$ cat src/rtl/conv_frame_sequencer.sv
// Frame controller for the streaming convolution datapath: serial weight load,
// one gated pixel frame, result counting with last marker, drain timeout and abort.
module conv_frame_sequencer #(
    parameter int Kernal_Dim    = 2,
    parameter int Kernal_Ch     = 3,
    parameter int Img_Dim       = 4,
    parameter int Img_Ch        = 3,
    parameter int Out_Dim       = 2,
    parameter int Drain_Timeout = 64
) (
    input  logic                                     clk,
    input  logic                                     rst,
    input  logic                                     start,
    input  logic                                     reuse_weights,
    input  logic                                     abort,
    input  logic [7:0]                               wt_data,
    input  logic                                     wt_valid,
    output logic                                     wt_ready,
    input  logic [7:0]                               pix_data,
    input  logic                                     pix_valid,
    output logic                                     pix_ready,
    output logic [7:0]                               conv_in_stream,
    output logic                                     conv_in_valid,
    output logic [Kernal_Dim*Kernal_Dim*Kernal_Ch*8-1:0] kernel_weights,
    output logic                                     conv_rst,
    input  logic [15:0]                              conv_out_data,
    input  logic                                     conv_out_valid,
    output logic [15:0]                              res_data,
    output logic                                     res_valid,
    output logic                                     res_last,
    output logic                                     busy,
    output logic                                     frame_done,
    output logic                                     error,
    output logic [15:0]                              frame_count
);

    localparam int NumW   = Kernal_Dim * Kernal_Dim * Kernal_Ch;
    localparam int NumPix = Img_Dim * Img_Dim * Img_Ch;
    localparam int NumRes = Out_Dim * Out_Dim;
    localparam int WW     = $clog2(NumW + 1);
    localparam int PW     = $clog2(NumPix + 1);
    localparam int RW     = $clog2(NumRes + 1);
    localparam int TW     = $clog2(Drain_Timeout + 1);

    localparam logic [WW-1:0] WLast   = WW'(NumW - 1);
    localparam logic [PW-1:0] PLast   = PW'(NumPix - 1);
    localparam logic [PW-1:0] PFull   = PW'(NumPix);
    localparam logic [RW-1:0] RLast   = RW'(NumRes - 1);
    localparam logic [RW-1:0] RFull   = RW'(NumRes);
    localparam logic [TW-1:0] TLast   = TW'(Drain_Timeout - 1);

    typedef enum logic [2:0] {IDLE, LOAD_W, STREAM, DRAIN, DONE} state_t;

    state_t        state, state_nxt;
    logic [WW-1:0] wcnt;
    logic [PW-1:0] pcnt;
    logic [RW-1:0] rcnt;
    logic [TW-1:0] tcnt;
    logic          abort_take, wt_take, pix_take, res_take, res_final;
    logic          drain_full, timeout;

    // NOTE: every output of always_comb gets a default first so no path can infer a latch.
    always_comb begin
        abort_take = abort && (state != IDLE);
        wt_ready   = (state == LOAD_W);
        pix_ready  = (state == STREAM) && (pcnt != PFull);
        wt_take    = wt_valid && wt_ready;
        pix_take   = pix_valid && pix_ready;
        res_take   = conv_out_valid && ((state == STREAM) || (state == DRAIN)) &&
                     (rcnt != RFull) && !abort_take;
        res_final  = res_take && (rcnt == RLast);
        drain_full = (rcnt == RFull) || res_final;
        timeout    = (tcnt == TLast) && !drain_full;
        state_nxt  = state;
        case (state)
            IDLE:    if (start) state_nxt = reuse_weights ? STREAM : LOAD_W;
            LOAD_W:  if (wt_take && (wcnt == WLast)) state_nxt = STREAM;
            STREAM:  if (pix_take && (pcnt == PLast)) state_nxt = DRAIN;
            DRAIN:   if (drain_full || timeout) state_nxt = DONE;
            DONE:    state_nxt = IDLE;
            default: state_nxt = IDLE;
        endcase
        if (abort_take) state_nxt = IDLE;
    end

    assign conv_in_stream = pix_data;
    assign conv_in_valid  = pix_take;
    assign busy           = (state != IDLE);
    assign frame_done     = (state == DONE) && !abort;

    // NOTE: state updates use non-blocking assignments so every register samples pre-edge values.
    always_ff @(posedge clk) begin
        if (!rst) begin
            state          <= IDLE;
            wcnt           <= '0;
            pcnt           <= '0;
            rcnt           <= '0;
            tcnt           <= '0;
            // NOTE: the weight store is reset because kernel_weights must read 0 out of reset.
            kernel_weights <= '0;
            conv_rst       <= 1'b0;
            res_data       <= '0;
            res_valid      <= 1'b0;
            res_last       <= 1'b0;
            error          <= 1'b0;
            frame_count    <= '0;
        end else begin
            state     <= state_nxt;
            conv_rst  <= !abort_take;
            res_valid <= res_take;
            res_last  <= res_final;
            if (res_take) begin
                res_data <= conv_out_data;
                rcnt     <= rcnt + RW'(1);
            end
            case (state)
                IDLE: begin
                    wcnt <= '0;
                    pcnt <= '0;
                    rcnt <= '0;
                    tcnt <= '0;
                    if (start) error <= 1'b0;
                end
                LOAD_W: if (wt_take) begin
                    kernel_weights[int'(wcnt)*8 +: 8] <= wt_data;
                    wcnt <= wcnt + WW'(1);
                end
                STREAM: if (pix_take) pcnt <= pcnt + PW'(1);
                DRAIN: begin
                    tcnt <= tcnt + TW'(1);
                    if (timeout && !abort_take) error <= 1'b1;
                end
                DONE: if (!abort_take) frame_count <= frame_count + 16'd1;
                default: ;
            endcase
        end
    end

endmodule

$ cat config.mk
export PLATFORM = ihp-sg13g2
export DESIGN_NAME = conv_frame_sequencer
export DESIGN_NICKNAME = d
export VERILOG_FILES = /design/src/rtl/conv_frame_sequencer.sv
export SDC_FILE = /design/constraint.sdc
export NUM_CORES = 1
export LEC_CHECK = 0
export ABC_AREA = 1
export BUFFER_PORTS_ARGS = -buffer_cell sg13g2_buf_4
export CORE_MARGIN = 20
export CORE_UTILIZATION = 54
export DETAILED_ROUTE_END_ITERATION = 10
export MAX_ROUTING_LAYER = Metal4
export PLACE_DENSITY_LB_ADDON = 0.05
export SYNTH_ARGS = -nofsm -noshare
export SYNTH_HDL_FRONTEND = slang
export SYNTH_SLANG_ARGS = --single-unit
$ cat constraint.sdc
create_clock -name clk -period 1.9 [get_ports clk]
set_input_delay 0 -clock clk [delete_from_list [all_inputs] [get_ports clk]]
set_output_delay 0 -clock clk [all_outputs]
set_load 0.03 [all_outputs]
$ cat ihp-sg13g2_excerpts/config.mk
# Excerpt of ihp-sg13g2/config.mk
# The design's config.mk overrides what is set with ?=.
export DONT_USE_CELLS += \
sg13g2_lgcp_1 \
sg13g2_sighold \
sg13g2_slgcp_1 \
sg13g2_dfrbp_2
export IO_PLACER_V ?= Metal2
export IO_PLACER_H ?= Metal3
export CORE_MARGIN ?= 17.5
export PLACE_DENSITY ?= 0.65
export MIN_ROUTING_LAYER    ?= Metal2
export MAX_ROUTING_LAYER    ?= Metal5
$ cat ihp-sg13g2_excerpts/tech.lef
# Excerpt of ihp-sg13g2/lef/sg13g2_tech.lef
LAYER Metal2
  TYPE ROUTING ;
  DIRECTION VERTICAL ;
  PITCH 0.48 ;
  WIDTH 0.20 ;
END Metal2
LAYER Metal3
  TYPE ROUTING ;
  DIRECTION HORIZONTAL ;
  PITCH 0.42 ;
  WIDTH 0.20 ;
END Metal3
LAYER Metal4
  TYPE ROUTING ;
  DIRECTION VERTICAL ;
  PITCH 0.48 ;
  WIDTH 0.20 ;
END Metal4
LAYER Metal5
  TYPE ROUTING ;
  DIRECTION HORIZONTAL ;
  PITCH 0.42 ;
  WIDTH 0.20 ;
END Metal5
# Excerpt of ihp-sg13g2/lef/sg13g2_stdcell.lef
SITE CoreSite
  CLASS CORE ;
  SIZE 0.48 BY 3.78 ;
END CoreSite
$ cat ihp-sg13g2_excerpts/setRC.tcl
# Excerpt of ihp-sg13g2/setRC.tcl
# kohm/um and pF/um, for estimates until the routed wires are extracted.
set_layer_rc -layer Metal2 -resistance 2.53519E-03 -capacitance 1.69121E-04
set_layer_rc -layer Metal3 -resistance 1.54329E-03 -capacitance 1.82832E-04
set_layer_rc -layer Metal4 -resistance 6.31424E-04 -capacitance 1.66454E-04
set_layer_rc -layer Metal5 -resistance 6.84051E-04 -capacitance 8.57431E-05
set_wire_rc -signal -resistance 2.07259E-03 -capacitance 1.73072E-04
set_wire_rc -clock -resistance 2.48603E-03 -capacitance 1.44812E-04
$ cat ihp-sg13g2_excerpts/cells.lib
/* Parts of the Liberty data used for synthesis and timing (excerpt, values as in the source). It
   holds, for a selection of cell families, the type with the most instances after synthesis of run
   1. Some cells of the worst setup path after layout of run 1 are included. Some of that path's
   arcs have their delay table, in full. Other cells, attributes and tables are omitted. */
/* ihp-sg13g2/lib/sg13g2_stdcell_typ_1p20V_25C.lib */
library (sg13g2_stdcell_typ_1p20V_25C) {
  delay_model : table_lookup;
  capacitive_load_unit (1,pf);
  leakage_power_unit : "1pW";
  time_unit : "1ns";
  voltage_unit : "1V";
  input_threshold_pct_fall : 50;
  input_threshold_pct_rise : 50;
  nom_temperature : 25;
  nom_voltage : 1.2;
  output_threshold_pct_fall : 50;
  output_threshold_pct_rise : 50;
  slew_lower_threshold_pct_fall : 20;
  slew_lower_threshold_pct_rise : 20;
  slew_upper_threshold_pct_fall : 80;
  slew_upper_threshold_pct_rise : 80;
  operating_conditions (sg13g2_stdcell_typ_1p20V_25C) {
    process : 1;
    temperature : 25;
    voltage : 1.2;
  }
  lu_table_template (TIMING_DELAY_7x7ds1) {
    variable_1 : input_net_transition;
    variable_2 : total_output_net_capacitance;
  }
  cell (sg13g2_a21oi_1) {
    area : 9.072;
    cell_leakage_power : 114.477;
    pin (Y) {
      direction : "output";
      function : "!((A1*A2)+B1)";
    }
    pin (A1) {
      direction : "input";
      capacitance : 0.00301392;
      rise_capacitance : 0.00298592;
      fall_capacitance : 0.00304192;
    }
    pin (A2) {
      direction : "input";
      capacitance : 0.00304949;
      rise_capacitance : 0.00309582;
      fall_capacitance : 0.00300316;
    }
    pin (B1) {
      direction : "input";
      capacitance : 0.00287829;
      rise_capacitance : 0.0029488;
      fall_capacitance : 0.00280779;
    }
  }
  cell (sg13g2_dfrbpq_1) {
    area : 48.9888;
    cell_leakage_power : 510.516;
    pin (Q) {
      direction : "output";
      function : "IQ";
      timing () {
        related_pin : "CLK";
        timing_sense : non_unate;
        timing_type : rising_edge;
        cell_fall (TIMING_DELAY_7x7ds1) {
          index_1 ("0.0186, 0.0966, 0.174, 0.3294, 0.6408, 1.263, 2.5074");
          index_2 ("0.001, 0.0234, 0.039, 0.0648, 0.108, 0.18, 0.3");
          values ( \
            "0.154285, 0.209118, 0.243731, 0.300859, 0.396453, 0.555453, 0.820278", \
            "0.191894, 0.246853, 0.281603, 0.338701, 0.434144, 0.593605, 0.857955", \
            "0.217177, 0.272107, 0.306819, 0.363899, 0.459339, 0.618299, 0.883161", \
            "0.253708, 0.308658, 0.343414, 0.400468, 0.495945, 0.654813, 0.919667", \
            "0.304544, 0.359502, 0.394272, 0.451322, 0.546755, 0.705678, 0.97054", \
            "0.373717, 0.428682, 0.463415, 0.520528, 0.615938, 0.774976, 1.03977", \
            "0.460282, 0.51517, 0.549932, 0.607023, 0.702482, 0.861511, 1.12629" \
          );
        }
      }
    }
    pin (CLK) {
      direction : "input";
      capacitance : 0.00276968;
      rise_capacitance : 0.00296935;
      fall_capacitance : 0.00253673;
    }
    pin (D) {
      direction : "input";
      capacitance : 0.00141962;
      rise_capacitance : 0.00140953;
      fall_capacitance : 0.00142972;
    }
    pin (RESET_B) {
      direction : "input";
      capacitance : 0.00508666;
      rise_capacitance : 0.00509659;
      fall_capacitance : 0.00507838;
    }
    ff (IQ,IQN) {
      clear : "RESET_B'";
      clocked_on : "CLK";
      next_state : "D";
    }
  }
  cell (sg13g2_inv_1) {
    area : 5.4432;
    cell_leakage_power : 63.0032;
    pin (Y) {
      direction : "output";
      function : "!(A)";
    }
    pin (A) {
      direction : "input";
      capacitance : 0.00286745;
      rise_capacitance : 0.0029192;
      fall_capacitance : 0.00281571;
    }
  }
  cell (sg13g2_nand2_1) {
    area : 7.2576;
    cell_leakage_power : 81.2456;
    pin (Y) {
      direction : "output";
      function : "!(A*B)";
      timing () {
        related_pin : "A";
        timing_sense : negative_unate;
        timing_type : combinational;
        cell_fall (TIMING_DELAY_7x7ds1) {
          index_1 ("0.0186, 0.0966, 0.174, 0.3294, 0.6408, 1.263, 2.5074");
          index_2 ("0.001, 0.0234, 0.039, 0.0648, 0.108, 0.18, 0.3");
          values ( \
            "0.0301493, 0.124142, 0.187883, 0.29313, 0.469409, 0.762919, 1.25192", \
            "0.0529312, 0.165599, 0.230177, 0.335584, 0.511926, 0.805905, 1.2946", \
            "0.0657727, 0.201198, 0.27019, 0.377409, 0.55381, 0.84744, 1.33675", \
            "0.083334, 0.257155, 0.338092, 0.455491, 0.636576, 0.930417, 1.41947", \
            "0.108238, 0.339725, 0.442995, 0.58445, 0.789091, 1.09727, 1.58804", \
            "0.142924, 0.458353, 0.594399, 0.778627, 1.03151, 1.38982, 1.91688", \
            "0.191579, 0.617376, 0.80621, 1.05328, 1.38733, 1.84044, 2.47157" \
          );
        }
      }
    }
    pin (A) {
      direction : "input";
      capacitance : 0.00288593;
      rise_capacitance : 0.00292764;
      fall_capacitance : 0.00284422;
    }
    pin (B) {
      direction : "input";
      capacitance : 0.00297812;
      rise_capacitance : 0.00309603;
      fall_capacitance : 0.0028602;
    }
  }
  cell (sg13g2_nor2_2) {
    area : 10.8864;
    pin (Y) {
      direction : "output";
      function : "!(A+B)";
      timing () {
        related_pin : "A";
        timing_sense : negative_unate;
        timing_type : combinational;
        cell_rise (TIMING_DELAY_7x7ds1) {
          index_1 ("0.0186, 0.0966, 0.174, 0.3294, 0.6408, 1.263, 2.5074");
          index_2 ("0.001, 0.0234, 0.039, 0.0648, 0.108, 0.18, 0.3");
          values ( \
            "0.0393946, 0.106203, 0.15156, 0.226241, 0.351065, 0.55913, 0.905332", \
            "0.0627281, 0.136898, 0.183051, 0.258155, 0.383367, 0.591488, 0.938075", \
            "0.0745904, 0.16073, 0.209575, 0.286174, 0.411712, 0.620061, 0.966714", \
            "0.0886413, 0.198483, 0.254663, 0.338018, 0.468399, 0.678387, 1.02547", \
            "0.103554, 0.253653, 0.325128, 0.424193, 0.570256, 0.792368, 1.14477", \
            "0.12346, 0.326083, 0.422011, 0.551189, 0.728166, 0.984079, 1.36435", \
            "0.151259, 0.4223, 0.551574, 0.725507, 0.961217, 1.27751, 1.72753" \
          );
        }
      }
    }
    pin (A) {
      direction : "input";
      capacitance : 0.00580332;
      rise_capacitance : 0.0057576;
      fall_capacitance : 0.00584904;
    }
    pin (B) {
      direction : "input";
      capacitance : 0.00560432;
      rise_capacitance : 0.00575112;
      fall_capacitance : 0.00545751;
    }
  }
}
After elaboration in Yosys (flattened, before gate mapping)
Cells that the tools add are included.
Word-level totals
  flip-flop bits (word level): 155
  word-level logic and storage cells: 87
  output and inout port bits: 145
Cells by class
  shift operators: 2
  eq/ne operators: 18
  $add $sub $neg: 6
  reductions and logical operators: 32
  muxes and demuxes: 15
  bitwise logic cells: 2
Operators with widths (number)
  96-bit bitwise mux: 1
  8-bit by 33-bit variable shift with 96-bit output (first input constant): 1
  8-bit by 33-bit indexed part select with 96-bit output: 1
  7-bit negation with 33-bit output: 1
  16-bit by 1-bit adder with 16-bit output (second input constant): 1
  7-bit case mux with 2 select lines: 1
  1-bit logical AND: 13
  3-bit 2-to-1 mux: 4
  3-bit case mux with 4 select lines: 1
  6-bit case mux with 2 select lines: 1
  2-bit by 1-bit inequality test with 1-bit output (second input constant): 5
  3-bit by 2-bit == test with 1-bit output (second input constant): 3
  4-bit case mux with 2 select lines: 1
  2-bit AND reduction: 4
  7-bit by 1-bit adder with 7-bit output (second input constant): 1
  7-bit by 6-bit == test with 1-bit output (second input constant): 1
  6-bit by 1-bit adder with 6-bit output (second input constant): 1
  3-bit == test (second input constant): 2
  6-bit == test (second input constant): 1
  6-bit 2-to-1 mux: 1
  6-bit inequality test (second input constant): 1
  2-bit nonzero test: 3
  4-bit by 1-bit adder with 4-bit output (second input constant): 1
  4-bit == test (second input constant): 1
  other kinds (16): 24

Longest topological paths before layout
Gate-level depths: netlist of run 1.
  depth in word-level cells: 12
  mapped depth: 13
  gate-level depth less buffers: 12

Worst setup path after synthesis of run 1
No wires, ideal clock.
  path type: register to register
  from: register state[2]
  to: register frame_count[15]
  path slack: 458 ps
  buffers on the path: 0
  setup time: 120 ps
  clock period less this slack: 1442 ps
  arrival: 1323 ps
  required time: 1780 ps
  stages on the path, launching flop included: 10
  cells stage by stage: dfrbpq_1 nand2_1 nor2_2 nand4_1 nor3_2 nand3_1 nor3_2 nand3_1 nand2b_1 nor2b_2
On the way
  cells in the longest elaborated chain, start to end: 4
  elaborated cells on any way between the ends: 5
  classes of those cells: eq/ne: 1; bitwise: 1; reduce/logical: 3
RTL lines
  start, declared: RTL line 54  | state_t state, state_nxt;
  start signal, assigned: RTL line 108  | state <= state_nxt;
  3-bit nonzero test: RTL line 64  | abort_take = abort && (state != IDLE);
  1-bit logical AND: RTL line 64
  1-bit NOT (no line)
  2-bit AND reduction (no line) *
  end signal, assigned: RTL line 133  | DONE: if (!abort_take) frame_count <= frame_count + 16'd1;
  end, declared: RTL line 34  | output logic [15:0] frame_count
Every way passes the cells marked *; elsewhere a longest branch is shown, timed or not.
A chain may end at the register's enable or synchronous reset.

Final worst setup path of run 1
  from: register state[2]
  to: register res_data[12]
On the way
  cells in the longest elaborated chain, start to end: 5
  elaborated cells on any way between the ends: 9
  classes of those cells: eq/ne: 2; reduce/logical: 7
RTL lines
  3-bit by 2-bit == test with 1-bit output: RTL line 69  | res_take = conv_out_valid && ((state == STREAM) || (state == DRAIN)) &&
  1-bit logical OR: RTL line 69
  1-bit logical AND (2 in series): RTL line 69
  1-bit logical AND *: RTL line 70  | (rcnt != RFull) && !abort_take;
  end signal, assigned: RTL line 113  | res_data <= conv_out_data;
  end, declared: RTL line 28  | output logic [15:0] res_data,
Marks and branches as above.

The excerpt's cells in the synthesized netlist of run 1
Instances and area
  dfrbpq_1: number 155, area 7593.3 µm²
  a21oi_1: number 129, area 1170.3 µm²
  inv_1: number 120, area 653.2 µm²
  nand2_1: number 92, area 667.7 µm²
  nor2_2: number 10, area 108.9 µm²
  types not in the excerpt (22): number 301, area 2665.2 µm²
  total: number 807, area 12858.5 µm²

Worst setup path after layout of run 1, arc by arc
With extracted wires. A load is pins plus wire; the timer also models wire resistance, so a delay can differ from the table's value at that load.
Launch
  path type: register to register
  clock arrival at the launching flip-flop: 0.3629 ns
Arc by arc
  dfrbpq_1: pins CLK->Q, edge in and out rise->fall, wire delay to the input 0.0000 ns, slew at the input 0.0237 ns, fanout 5, output load 0.0296 pF, arc delay 0.2251 ns
  nor2_2: pins A->Y, edge in and out fall->rise, wire delay to the input 0.0004 ns, slew at the input 0.0961 ns, fanout 3, output load 0.0182 pF, arc delay 0.1193 ns
  nand2_2: pins A->Y, edge in and out rise->fall, wire delay to the input 0.0002 ns, slew at the input 0.0956 ns, fanout 5, output load 0.0278 pF, arc delay 0.1187 ns
  nand2_1: pins A->Y, edge in and out fall->rise, wire delay to the input 0.0006 ns, slew at the input 0.1023 ns, fanout 3, output load 0.0121 pF, arc delay 0.0880 ns
  nand2_1: pins A->Y, edge in and out rise->fall, wire delay to the input 0.0001 ns, slew at the input 0.0715 ns, fanout 3, output load 0.0158 pF, arc delay 0.1160 ns
  inv_1: pins A->Y, edge in and out fall->rise, wire delay to the input 0.0002 ns, slew at the input 0.1058 ns, fanout 2, output load 0.0100 pF, arc delay 0.0771 ns
  nand2_2: pins A->Y, edge in and out rise->fall, wire delay to the input 0.0001 ns, slew at the input 0.0621 ns, fanout 8, output load 0.0406 pF, arc delay 0.1357 ns
  buf_2: pins A->X, edge in and out fall->fall, wire delay to the input 0.0010 ns, slew at the input 0.1345 ns, fanout 8, output load 0.0386 pF, arc delay 0.1612 ns
  o21ai_1: pins A2->Y, edge in and out fall->rise, wire delay to the input 0.0003 ns, slew at the input 0.0732 ns, fanout 1, output load 0.0061 pF, arc delay 0.1158 ns
  dlygate4sd3_1: pins A->X, edge in and out rise->rise, wire delay to the input 0.0001 ns, slew at the input 0.0994 ns, fanout 1, output load 0.0054 pF, arc delay 0.4019 ns
  a21oi_1: pins B1->Y, edge in and out rise->fall, wire delay to the input 0.0001 ns, slew at the input 0.0427 ns, fanout 1, output load 0.0048 pF, arc delay 0.0390 ns
At the end point
  arrival: 1.9637 ns
  required time: 2.1438 ns
  path slack: 0.1801 ns

==> out/metrics.csv, run 1 <==
stage;metric;value;unit
outcome;status;finished, violations left;
outcome;violations;fanout limit;
yosys;synthMuxAreaShare;0;
timing;setup_viol;0;
worst_setup_path;rr_worst_depth;10;
clock_tree;cts.sinks;155;
timing;fin_crit;1.72;ns
global_routing;grt_usage;0.149;
timing;drv_fanout;1;
final_layout;syn2layout_area_growth;44.0;%
routing;metal2Wirelength;15.7;mm
min_path;hp-class;in2out;
power;power_leakage;0.452;µW
final_layout;fill_cells;921;
yosys;ys_top_cells_by_area;dfrbpq_1 59%, a21oi_1 9.1%, o21ai_1 5.9%;
yosys;synthMostInstantiatedCell;dfrbpq_1;
yosys;yosysSeqAreaShare;0.591;
worst_setup_path;path_class;reg2reg;
floorplan;placement_rows;40;
routing;dr_wl_metal3;13.8;mm
clock_tree;clk_pin_slew;0.03;ns
timing;hold_ws;0.0000241;ns
place;portBuffers;168;
floorplan;core_area;23300;µm²
global_routing;grt_pass1_vias;6724;
timing;worst_pin_slew;0.324;ns
clock_tree;cts_tree;done;
power;vdd_drop_max;7.33;mV
timing;min_period_over_period;0.905;
timing;hold_viol;0;
place;dp_hpwl;21.9;mm
global_routing;top_usage_layer;Metal2;
routing;ant_nets;0;
yosys;ys_ff_latch;155;
timing;fmax;0.581;GHz
floorplan;die-area;37800;µm²
yosys;netlist_area;12900;µm²
final_layout;antenna_cells;0;
global_routing;use_metal2;0.266;
worst_setup_path;cp.arrival;1.96;ns
min_path;holdPathStages;0;
yosys;synthXorXnorAreaFrac;0.00113;
routing;route.vias.total;6470;
timing;rsz0062_at_grt;false;
power;p_per_area;501;nW/µm²
worst_setup_path;reg2reg_slack;0.18;ns
clock_tree;cts_buffers;49;
routing;drcViolationCount;0;
yosys;avgSynthCellArea;15.9;µm²
timing;fin_skew;0.00641;ns
run;cap_viol_max_count;0;
timing;slew_violations;0;
worst_setup_path;crit_path_max_fanout;8;
yosys;yosys.area_share.simple;0.173;
yosys;synth_top_flop_cell;dfrbpq_1;
routing;wl_per_cell;24.5;µm
floorplan;num_tap_cells;0;
global_routing;grt_use_metal3;0.173;
global_routing;grt_use_metal4;0.000239;
clock_tree;cts_buffer_depth;3;
worst_setup_path;cp-start-kind;flop;
timing;finalSetupTns;0;ns
yosys;yosys-top-cells-count;155 x dfrbpq_1, 129 x a21oi_1, 120 x inv_1;
clock_tree;clk_latency;0.37;ns
yosys;synth_warnings;1;
yosys;synth-compound-area-share;0.157;
final_layout;drive_gt1_frac;0.204;
timing;maxSlewHeadroom;0.871;
global_routing;antenna_found_initial;0;
place;gp_congestion;0.671;
routing;avgViaCountPerCell;5.29;
yosys;yosysUniqueCellTypes;27;
global_routing;overflow;0;
floorplan;die_w;194;µm
clock_tree;htreeDepth;5;
routing;drt_iter0_drc;369;
global_routing;grt_max_degree;17;
final_layout;final_nets;1260;
floorplan;initial_utilization;0.552;
clock_tree;clockRootBuffer;buf_8;
worst_setup_path;end_kind;flop;
final_layout;multi_input_area;4260;µm²
global_routing;grt_pass1_wl;46.0;mm
floorplan;die_h;194;µm
floorplan;io-pin-count;185;
yosys;synth_comb_area_leader;simple AND/OR/NAND/NOR gates;
routing;metal4_length;580;µm
final_layout;seq_area;7590;µm²
yosys;synth.top_cell.area_share;0.591;
yosys;synthCells;807;
routing;dr.pass1.iters;5;
routing;routed_wl;30.0;mm
yosys;yosys.area.top_type;dfrbpq_1;
worst_setup_path;crit_required;2.14;ns
==> cells in the final DEF, fill, tap and decap left out <==
cell type / instances
a221oi_1: 2
nor3_2: 10
inv_2: 3
buf_4: 168
nor2_1: 72
a21oi_1: 129
o21ai_1: 84
nor2_2: 10
inv_1: 125
a22oi_1: 5
nand3b_1: 1
nand2_1: 91
buf_8: 33
nand3_1: 19
nand2b_1: 6
nor2b_2: 1
nand2_2: 4
buf_16: 16
inv_4: 3
buf_1: 46
nand4_1: 5
nor4_1: 3
nor2b_1: 9
dfrbpq_1: 155
nor3_1: 33
dlygate4sd3_1: 31
and2_1: 1
xnor2_1: 1
tiehi: 155
buf_2: 2
==> cell families after synthesis <==
logic type             Yosys count
AO/OA/AOI/OAI                  220
XOR/XNOR                         1
buffers and inverters          165
flip-flops                     155
other                            1
AND/OR/NAND/NOR                265
==> final timing paths <==
kind                from                 to
max             state[2]       res_data[12]
min          pix_data[5]  conv_in_stream[5]
max reg2reg     state[2]       res_data[12]
min reg2reg  res_data[1]        res_data[1]
==> through the flow <==
stage	cells	power [µW]	instance area (µm²)	setup WS, ns	util
after global placement	1138	5600	16500	0.411	0.707
after floorplan	961	5270	14000	0.458	-
final	1223	9270	18500	0.180	0.795
after CTS	1223	9260	18500	0.148	0.794
after detailed placement	1138	5610	16500	0.346	0.707
after global routing	1223	9540	18500	0.0576	0.795
==> state kept, by name (all words and copies together), names as in the netlist <==
register,count
wcnt,4
res_data,16
res_last,1
res_valid,1
frame_count,16
tcnt,7
conv_rst,1
state,3
kernel_weights,96
pcnt,6
rcnt,3
error,1
==> repair_timing <==
item,4_1_cts,5_1_grt
endpoints found under the setup margin,0,2
endpoints found under the hold margin,72,0
gates resized for setup,0,2
hold buffers,31,0
setup buffers,0,0
==> layer usage <==
layer	part of all wire	vias to the layer above
Metal5	0	-
Metal3	0.46	122
Metal4	0.019	0
Metal2	0.52	2919
Metal1	-	3429
==> critical path, stage by stage (launching register included) <==
cell           delay, ns
dfrbpq_1            0.23
nor2_2              0.12
nand2_2             0.12
nand2_1             0.09
nand2_1             0.12
inv_1               0.08
nand2_2             0.14
buf_2               0.16
o21ai_1             0.12
dlygate4sd3_1       0.40
a21oi_1             0.04
==> cell type report <==
cell class	count	area share
Sequential cell	155	0.410
Multi-Input combinational cell	486	0.230
Timing Repair Buffer	247	0.178
Clock buffer	49	0.0813
Tie cell	155	0.0608
Inverter	126	0.0382
Clock inverter	5	0.00147
==> power by group <==
part | internal, µW | switching (µW) | total [µW]
Clock | 2500 | 1120 | 3620
Combinational | 339 | 604 | 943
Sequential | 4640 | 68.5 | 4710
Total | 7480 | 1790 | 9270
No activity file was read; power rests on OpenSTA's default activity.
==> inputs of run 2 (changes only) <==
CORE_ASPECT_RATIO = 0.8   (was unset)
PLACE_DENSITY = 0.78   (was unset)
PLACE_DENSITY_LB_ADDON = unset   (was 0.05)
==> run 2 against run 1 <==
Effect of this change:
- the flow still finishes with violations (fanout limit)
- critical path depth increased by 2
- via count increased by 1.9%
- clock-buffer cell count unchanged
- utilization increased by 1.7 points
- register-to-register slack improved by 0.07 ns
- sequential power about the same
- non-clock buffer count increased by 1
- clock power about the same
- sequential share of layout area about the same
- final cell count about the same
- first-iteration DRC count decreased by 18%
- cell area about the same
- largest cell class unchanged
==> out/metrics.csv, run 2 (synthesized netlist as in run 1, its figures left out) <==
stage;metric;value;unit;change
outcome;status;finished, violations left;;
outcome;violations;fanout limit;;
worst_setup_path;crit_path_max_fanout;8;;unchanged
power;power;9250;µW;-0.26%
floorplan;num_tap_cells;0;;unchanged
routing;ant_nets;0;;unchanged
timing;fmax;0.606;GHz;+4.1%
clock_tree;cts_tree;done;;
power;p_per_area;500;nW/µm²;-0.17%
worst_setup_path;path_buf_inv;3;;unchanged
worst_setup_path;cp-start-kind;flop;;
routing;drcViolationCount;0;;unchanged
floorplan;initial_utilization;0.564;;+0.0121
clock_tree;cts_buffer_depth;3;;unchanged
power;vdd_drop_max;15.5;mV;+110%
worst_setup_path;r2r-start;state[2];;
global_routing;grt_usage;0.150;;+0.00149
final_layout;utilization;0.811;;+0.0166
place;dp_hpwl;22.4;mm;+2.7%
clock_tree;cts.sinks;155;;unchanged
floorplan;core_area;22800;µm²;-2.1%
timing;maxSlewHeadroom;0.867;;-0.00379
run;cap_viol_max_count;0;;unchanged
floorplan;die-area;37800;µm²;+0.20%
clock_tree;clockRootBuffer;buf_8;;
floorplan;die_w;213;µm;+9.4%
worst_setup_path;path_class;reg2reg;;
worst_setup_path;crit_chain;nor2_2, inv_2, nor2_2, inv_1, nor2_2, inv_4, nor2_2, nand3_1, nand2_1, nand3_1, o21ai_1, a21oi_1;;
final_layout;layout_commonest_cell;buf_4;;
place;gp_congestion;0.663;;-1.2%
timing;hold_viol;0;;unchanged
global_routing;antenna_found_initial;0;;unchanged
worst_setup_path;cpLargestDelayFamily;simple AND/OR/NAND/NOR gates;;
final_layout;regMostFlops;kernel_weights;;
timing;fin_skew;0.00909;ns;+0.00269 ns
final_layout;multi_input_area;4250;µm²;about the same
floorplan;die_h;178;µm;-8.4%
timing;setup_viol;0;;unchanged
worst_setup_path;end_kind;flop;;
global_routing;grt_pass1_vias;6763;;+0.58%
clock_tree;clk_pin_slew;0.03;ns;about the same
final_layout;drive_gt1_frac;0.202;;-0.00262
floorplan;io-pin-count;185;;unchanged
timing;rsz0062_at_grt;false;;
global_routing;grt_pass1_wl;46.6;mm;+1.3%
worst_setup_path;cp_common_cell;nor2_2;;
final_layout;final_nets;1261;;+0.079%
final_layout;seq_area;7590;µm²;unchanged
clock_tree;clk_latency;0.37;ns;about the same
timing;fin_crit;1.65;ns;-0.0684 ns
timing;min_period_over_period;0.869;;-0.0360
routing;dr.pass1.iters;5;;unchanged
place;placed_area;16500;µm²;+0.12%
routing;avgViaCountPerCell;5.38;;+1.8%
routing;drt_iter0_drc;304;;-18%
min_path;min_from;pix_data[6];;
worst_setup_path;crit_required;2.14;ns;about the same
timing;worst_pin_slew;0.333;ns;+0.00952 ns
place;portBuffers;168;;unchanged
final_layout;final_cell_mix;168 x buf_4, 155 x dfrbpq_1, 155 x tiehi, 129 x a21oi_1, 125 x inv_1;;
worst_setup_path;cp_slowest_cell;dfrbpq_1;;
final_layout;reg.largest.list;kernel_weights (96), frame_count (16), res_data (16);;
final_layout;design_area;18500;µm²;about the same
routing;routed_wl;30.4;mm;+1.4%
min_path;hp-class;in2out;;
clock_tree;cts_setup_buffers;0;;unchanged
timing;finalSetupTns;0;ns;unchanged
clock_tree;cts_buffers;49;;unchanged
worst_setup_path;critPathMaxStageDelay;0.23;ns;-0.17 ns
timing;drv_fanout;1;;unchanged
final_layout;syn2layout_area_growth;43.8;%;about the same
routing;wl_per_cell;24.9;µm;+1.3%
worst_setup_path;cp.arrival;1.90;ns;-0.06 ns
global_routing;grt_max_degree;17;;unchanged
final_layout;largest_reg_flops;96;;unchanged
routing;route.vias.total;6590;;+1.9%
clock_tree;htreeDepth;5;;unchanged
floorplan;placement_rows;35;;-13%
timing;slew_violations;0;;unchanged
worst_setup_path;crit_start;state[2];;
final_layout;fill_cells;890;;-3.4%
global_routing;overflow;0;;unchanged
power;power_leakage;0.421;µW;-7.0%
final_layout;antenna_cells;0;;unchanged
run 2: cell type report:
cell class                 count  share of cell area
clock inverter                 5             0.00147
tie                          155              0.0608
sequential                   155               0.411
timing repair buffer         248               0.177
multi-input combinational    486               0.230
clock buffer                  49              0.0813
inverter                     126              0.0383
run 2: where the power goes:
| part | internal (µW) | switching [µW] |
|---|---|---|
| combinational | 334 | 603 |
| clock | 2500 | 1100 |
| sequential | 4640 | 70.2 |
| total | 7470 | 1770 |
run 2: per-layer routing:
| metal | share of wire | global-route usage | wire, µm |
|---|---|---|---|
| Metal2 | 0.52 | 0.272 | 15900 |
| Metal3 | 0.45 | 0.171 | 13600 |
| Metal4 | 0.029 | 0.000837 | 874 |
| Metal5 | 0 | - | 0 |
run 2: path summary, 6_finish.rpt:
path,end,slack [ns],depth (start not counted)
worst max register to register,state[1],0.25,12
worst min register to register,res_data[0],0.29,2
worst max-delay path,state[1],0.25,12
worst min-delay path,conv_in_stream[6],0.00002,0
run 2: what timing repair did:
action                                  CTS  global route
endpoints found under the setup margin    0             0
hold endpoints to repair                 76             0
hold buffers                             29             0
resized for setup                         0             0
run 2: metrics by stage:
stage / cells / setup WS, ns / hold slack, ns
2_1_floorplan: 961 / 0.458 / 0.105
3_3_place_gp: 1141 / 0.431 / 0.000125
3_5_place_dp: 1141 / 0.317 / 0.000125
4_1_cts: 1224 / 0.294 / 0.000125
5_1_grt: 1224 / 0.128 / 0.000453
6_report: 1224 / 0.249 / 0.0000229
==> inputs of run 3 (changes only) <==
clock period = 1.65 ns   (was 1.9 ns; I/O delays follow)
==> run 3 against run 2 <==
Effect of this change:
- the flow still finishes with violations (fanout limit)
- combinational power grew 15%
- sequential share of layout area shrank 0.16 points
- hold slack is essentially flat
- non-clock buffer count grew 6
- setup slack lost 0.17 ns
- fmax grew 4.8%
- clock-buffer cell count is the same
- clock skew grew 0.0028 ns
- utilization grew 0.32 points
- global-route usage shrank 0.21 points
- register-to-register slack lost 0.17 ns
- largest cell class unchanged
- highest routed layer unchanged
==> out/metrics.csv, run 3 (synthesized netlist as in run 1, its figures left out) <==
stage;metric;value;unit;change
timing;worst_pin_slew;0.354;ns;+0.0210 ns
worst_setup_path;cp-start-kind;flop;;
worst_setup_path;crit_path_max_fanout;5;;-3
run;cap_viol_max_count;0;;unchanged
worst_setup_path;end_kind;flop;;
place;place_inst;1141;;unchanged
final_layout;layout_commonest_cell;buf_4;;
final_layout;drive_gt1_frac;0.208;;+0.00633
worst_setup_path;path_class;reg2reg;;
routing;route.vias.total;6626;;+0.55%
floorplan;placement_rows;35;;unchanged
timing;drv_fanout;1;;unchanged
place;dp_hpwl;22.2;mm;-0.92%
place;gp_congestion;0.664;;about the same
clock_tree;cts_buffer_depth;3;;unchanged
final_layout;utilization;0.814;;+0.00318
floorplan;initial_utilization;0.564;;unchanged
power;power;10700;µW;+15%
global_routing;grt_usage;0.148;;-0.00206
timing;maxSlewHeadroom;0.859;;-0.00838
timing;min_period_over_period;0.955;;+0.0860
worst_setup_path;cp.arrival;1.82;ns;-0.08 ns
final_layout;syn2layout_area_growth;44.4;%;
timing;fin_skew;0.0119;ns;+0.00276 ns
clock_tree;clockRootBuffer;buf_8;;
power;internal_power;8610;µW;+15%
routing;metal4_length;934;µm;+6.9%
power;p_switching;2040;µW;+15%
outcome;status;finished, violations left;;
routing;metal2Wirelength;16.4;mm;+2.9%
timing;slew_violations;0;;unchanged
timing;setup_viol;0;;unchanged
global_routing;antenna_found_initial;0;;unchanged
worst_setup_path;reg2reg_slack;0.07;ns;-0.17 ns
timing;fmax;0.635;GHz;+4.8%
power;pwr-share-clk;0.390;;about the same
final_layout;final_cells;1230;;+0.49%
routing;drt_iter0_drc;320;;+5.3%
global_routing;grt_pass1_vias;6693;;-1.0%
clock_tree;clk_pin_slew;0.02;ns;about the same
clock_tree;clk_latency;0.37;ns;about the same
power;combPwrFrac;0.101;;about the same
final_layout;reg.largest.list;kernel_weights (96), frame_count (16), res_data (16);;
worst_setup_path;critPathMaxStageDelay;0.20;ns;-0.03 ns
worst_setup_path;cp_common_cell;nor2_2;;
clock_tree;cts_buffers;49;;unchanged
outcome;violations;fanout limit;;
floorplan;die_w;213;µm;unchanged
final_layout;largest_reg_flops;96;;unchanged
worst_setup_path;crit_chain;nor2_2, inv_2, nor2_2, inv_1, nor2_2, buf_2, inv_4, nor2_2, nand3_1, buf_4, nand2_1, nand3_1, o21ai_1, a21oi_1;;
global_routing;overflow;0;;unchanged
power;switching_share;0.192;;about the same
floorplan;die_h;178;µm;unchanged
power;p_seq_frac;0.508;;about the same
floorplan;die-area;37800;µm²;unchanged
timing;hold_viol;0;;unchanged
global_routing;grt_pass1_wl;45.9;mm;-1.4%
floorplan;core_area;22800;µm²;unchanged
clock_tree;cts.sinks;155;;unchanged
clock_tree;cts_tree;done;;
global_routing;grt_max_degree;17;;unchanged
power;p_per_area;574;nW/µm²;+15%
final_layout;final_nets;1267;;+0.48%
routing;wl_per_cell;24.7;µm;-0.82%
routing;ant_nets;0;;unchanged
final_layout;antenna_cells;0;;unchanged
power;power_leakage;0.419;µW;-0.36%
min_path;hp-class;in2out;;
routing;drcViolationCount;0;;unchanged
final_layout;final_cell_mix;170 x buf_4, 155 x dfrbpq_1, 155 x tiehi, 129 x a21oi_1, 125 x inv_1;;
worst_setup_path;cp_slowest_cell;dfrbpq_1;;
worst_setup_path;crit_required;1.89;ns;-0.25 ns
routing;avgViaCountPerCell;5.39;;about the same
place;portBuffers;168;;unchanged
routing;dr.pass1.iters;4;;-1
routing;routed_wl;30.3;mm;-0.33%
timing;fin_crit;1.58;ns;-0.0755 ns
routing;dr_wl_metal3;13.0;mm;-4.5%
final_layout;regMostFlops;kernel_weights;;
floorplan;num_tap_cells;0;;unchanged
clock_tree;htreeDepth;5;;unchanged
power;vdd_drop_max;18.0;mV;+16%
floorplan;io-pin-count;185;;unchanged
## run 3: path summary, 6_finish.rpt
check / from / endpoint / depth (start not counted)
setup reg to reg: state[1] / state[1] / 14
setup / recovery: state[1] / state[1] / 14
hold reg to reg: res_data[15] / res_data[15] / 2
hold / removal: pix_data[2] / conv_in_stream[2] / 0
## run 3: per-stage QoR
| stage | hold slack (ns) | area, µm² | setup TNS (ns) | worst slack, ns |
|---|---|---|---|---|
| after floorplan | 0.105 | 14000 | 0 | 0.208 |
| after global placement | 0.000125 | 16500 | 0 | 0.143 |
| after detailed placement | 0.000125 | 16500 | 0 | 0.0843 |
| after CTS | 0.000125 | 18500 | 0 | 0.0636 |
| after global routing | 0.000453 | 18600 | -0.0382 | -0.0165 |
| final | 0.0000229 | 18600 | 0 | 0.0740 |
## run 3: what timing repair did
action / in CTS / in global routing
hold endpoints to repair: 77 / 0
setup endpoints to repair: 0 / 18
setup buffers: 0 / 6
hold buffers: 29 / 0
resized for setup: 0 / 2
## run 3: power groups by stage
stage          Sequential (µW)  Clock [µW]  Combinational [µW]
3_3_place_gp              5450           0                1000
5_1_grt                   5430        4340                1180
4_1_cts                   5410        4170                1060
6_report                  5420        4160                1080
3_5_place_dp              5460           0                1010
2_1_floorplan             5560           0                 500
## run 3: layer usage
layer   GRT usage  part of all wire  vias up
Metal1          -                 -     3441
Metal2      0.278              0.54     3021
Metal3      0.162              0.43      164
Metal4   0.000359             0.031        0
Metal5          -                 0        -
## run 3: area by class of cell
type	count	area, µm²
repair buffers	254	3350
multi-input cells	486	4260
clock buffers	49	1500
fillers	877	4230
flip-flops and latches	155	7590
inverters	126	708
tie cells	155	1120
clock inverters	5	27.2
## run 3: critical path, delay by kind of cell, from the launching register on
kind | cells | cell delay (ns)
buffers and inverters | 5 | 0.37
AND/OR/NAND/NOR | 7 | 0.68
AO/OA/AOI/OAI | 2 | 0.19
flip-flops | 1 | 0.20
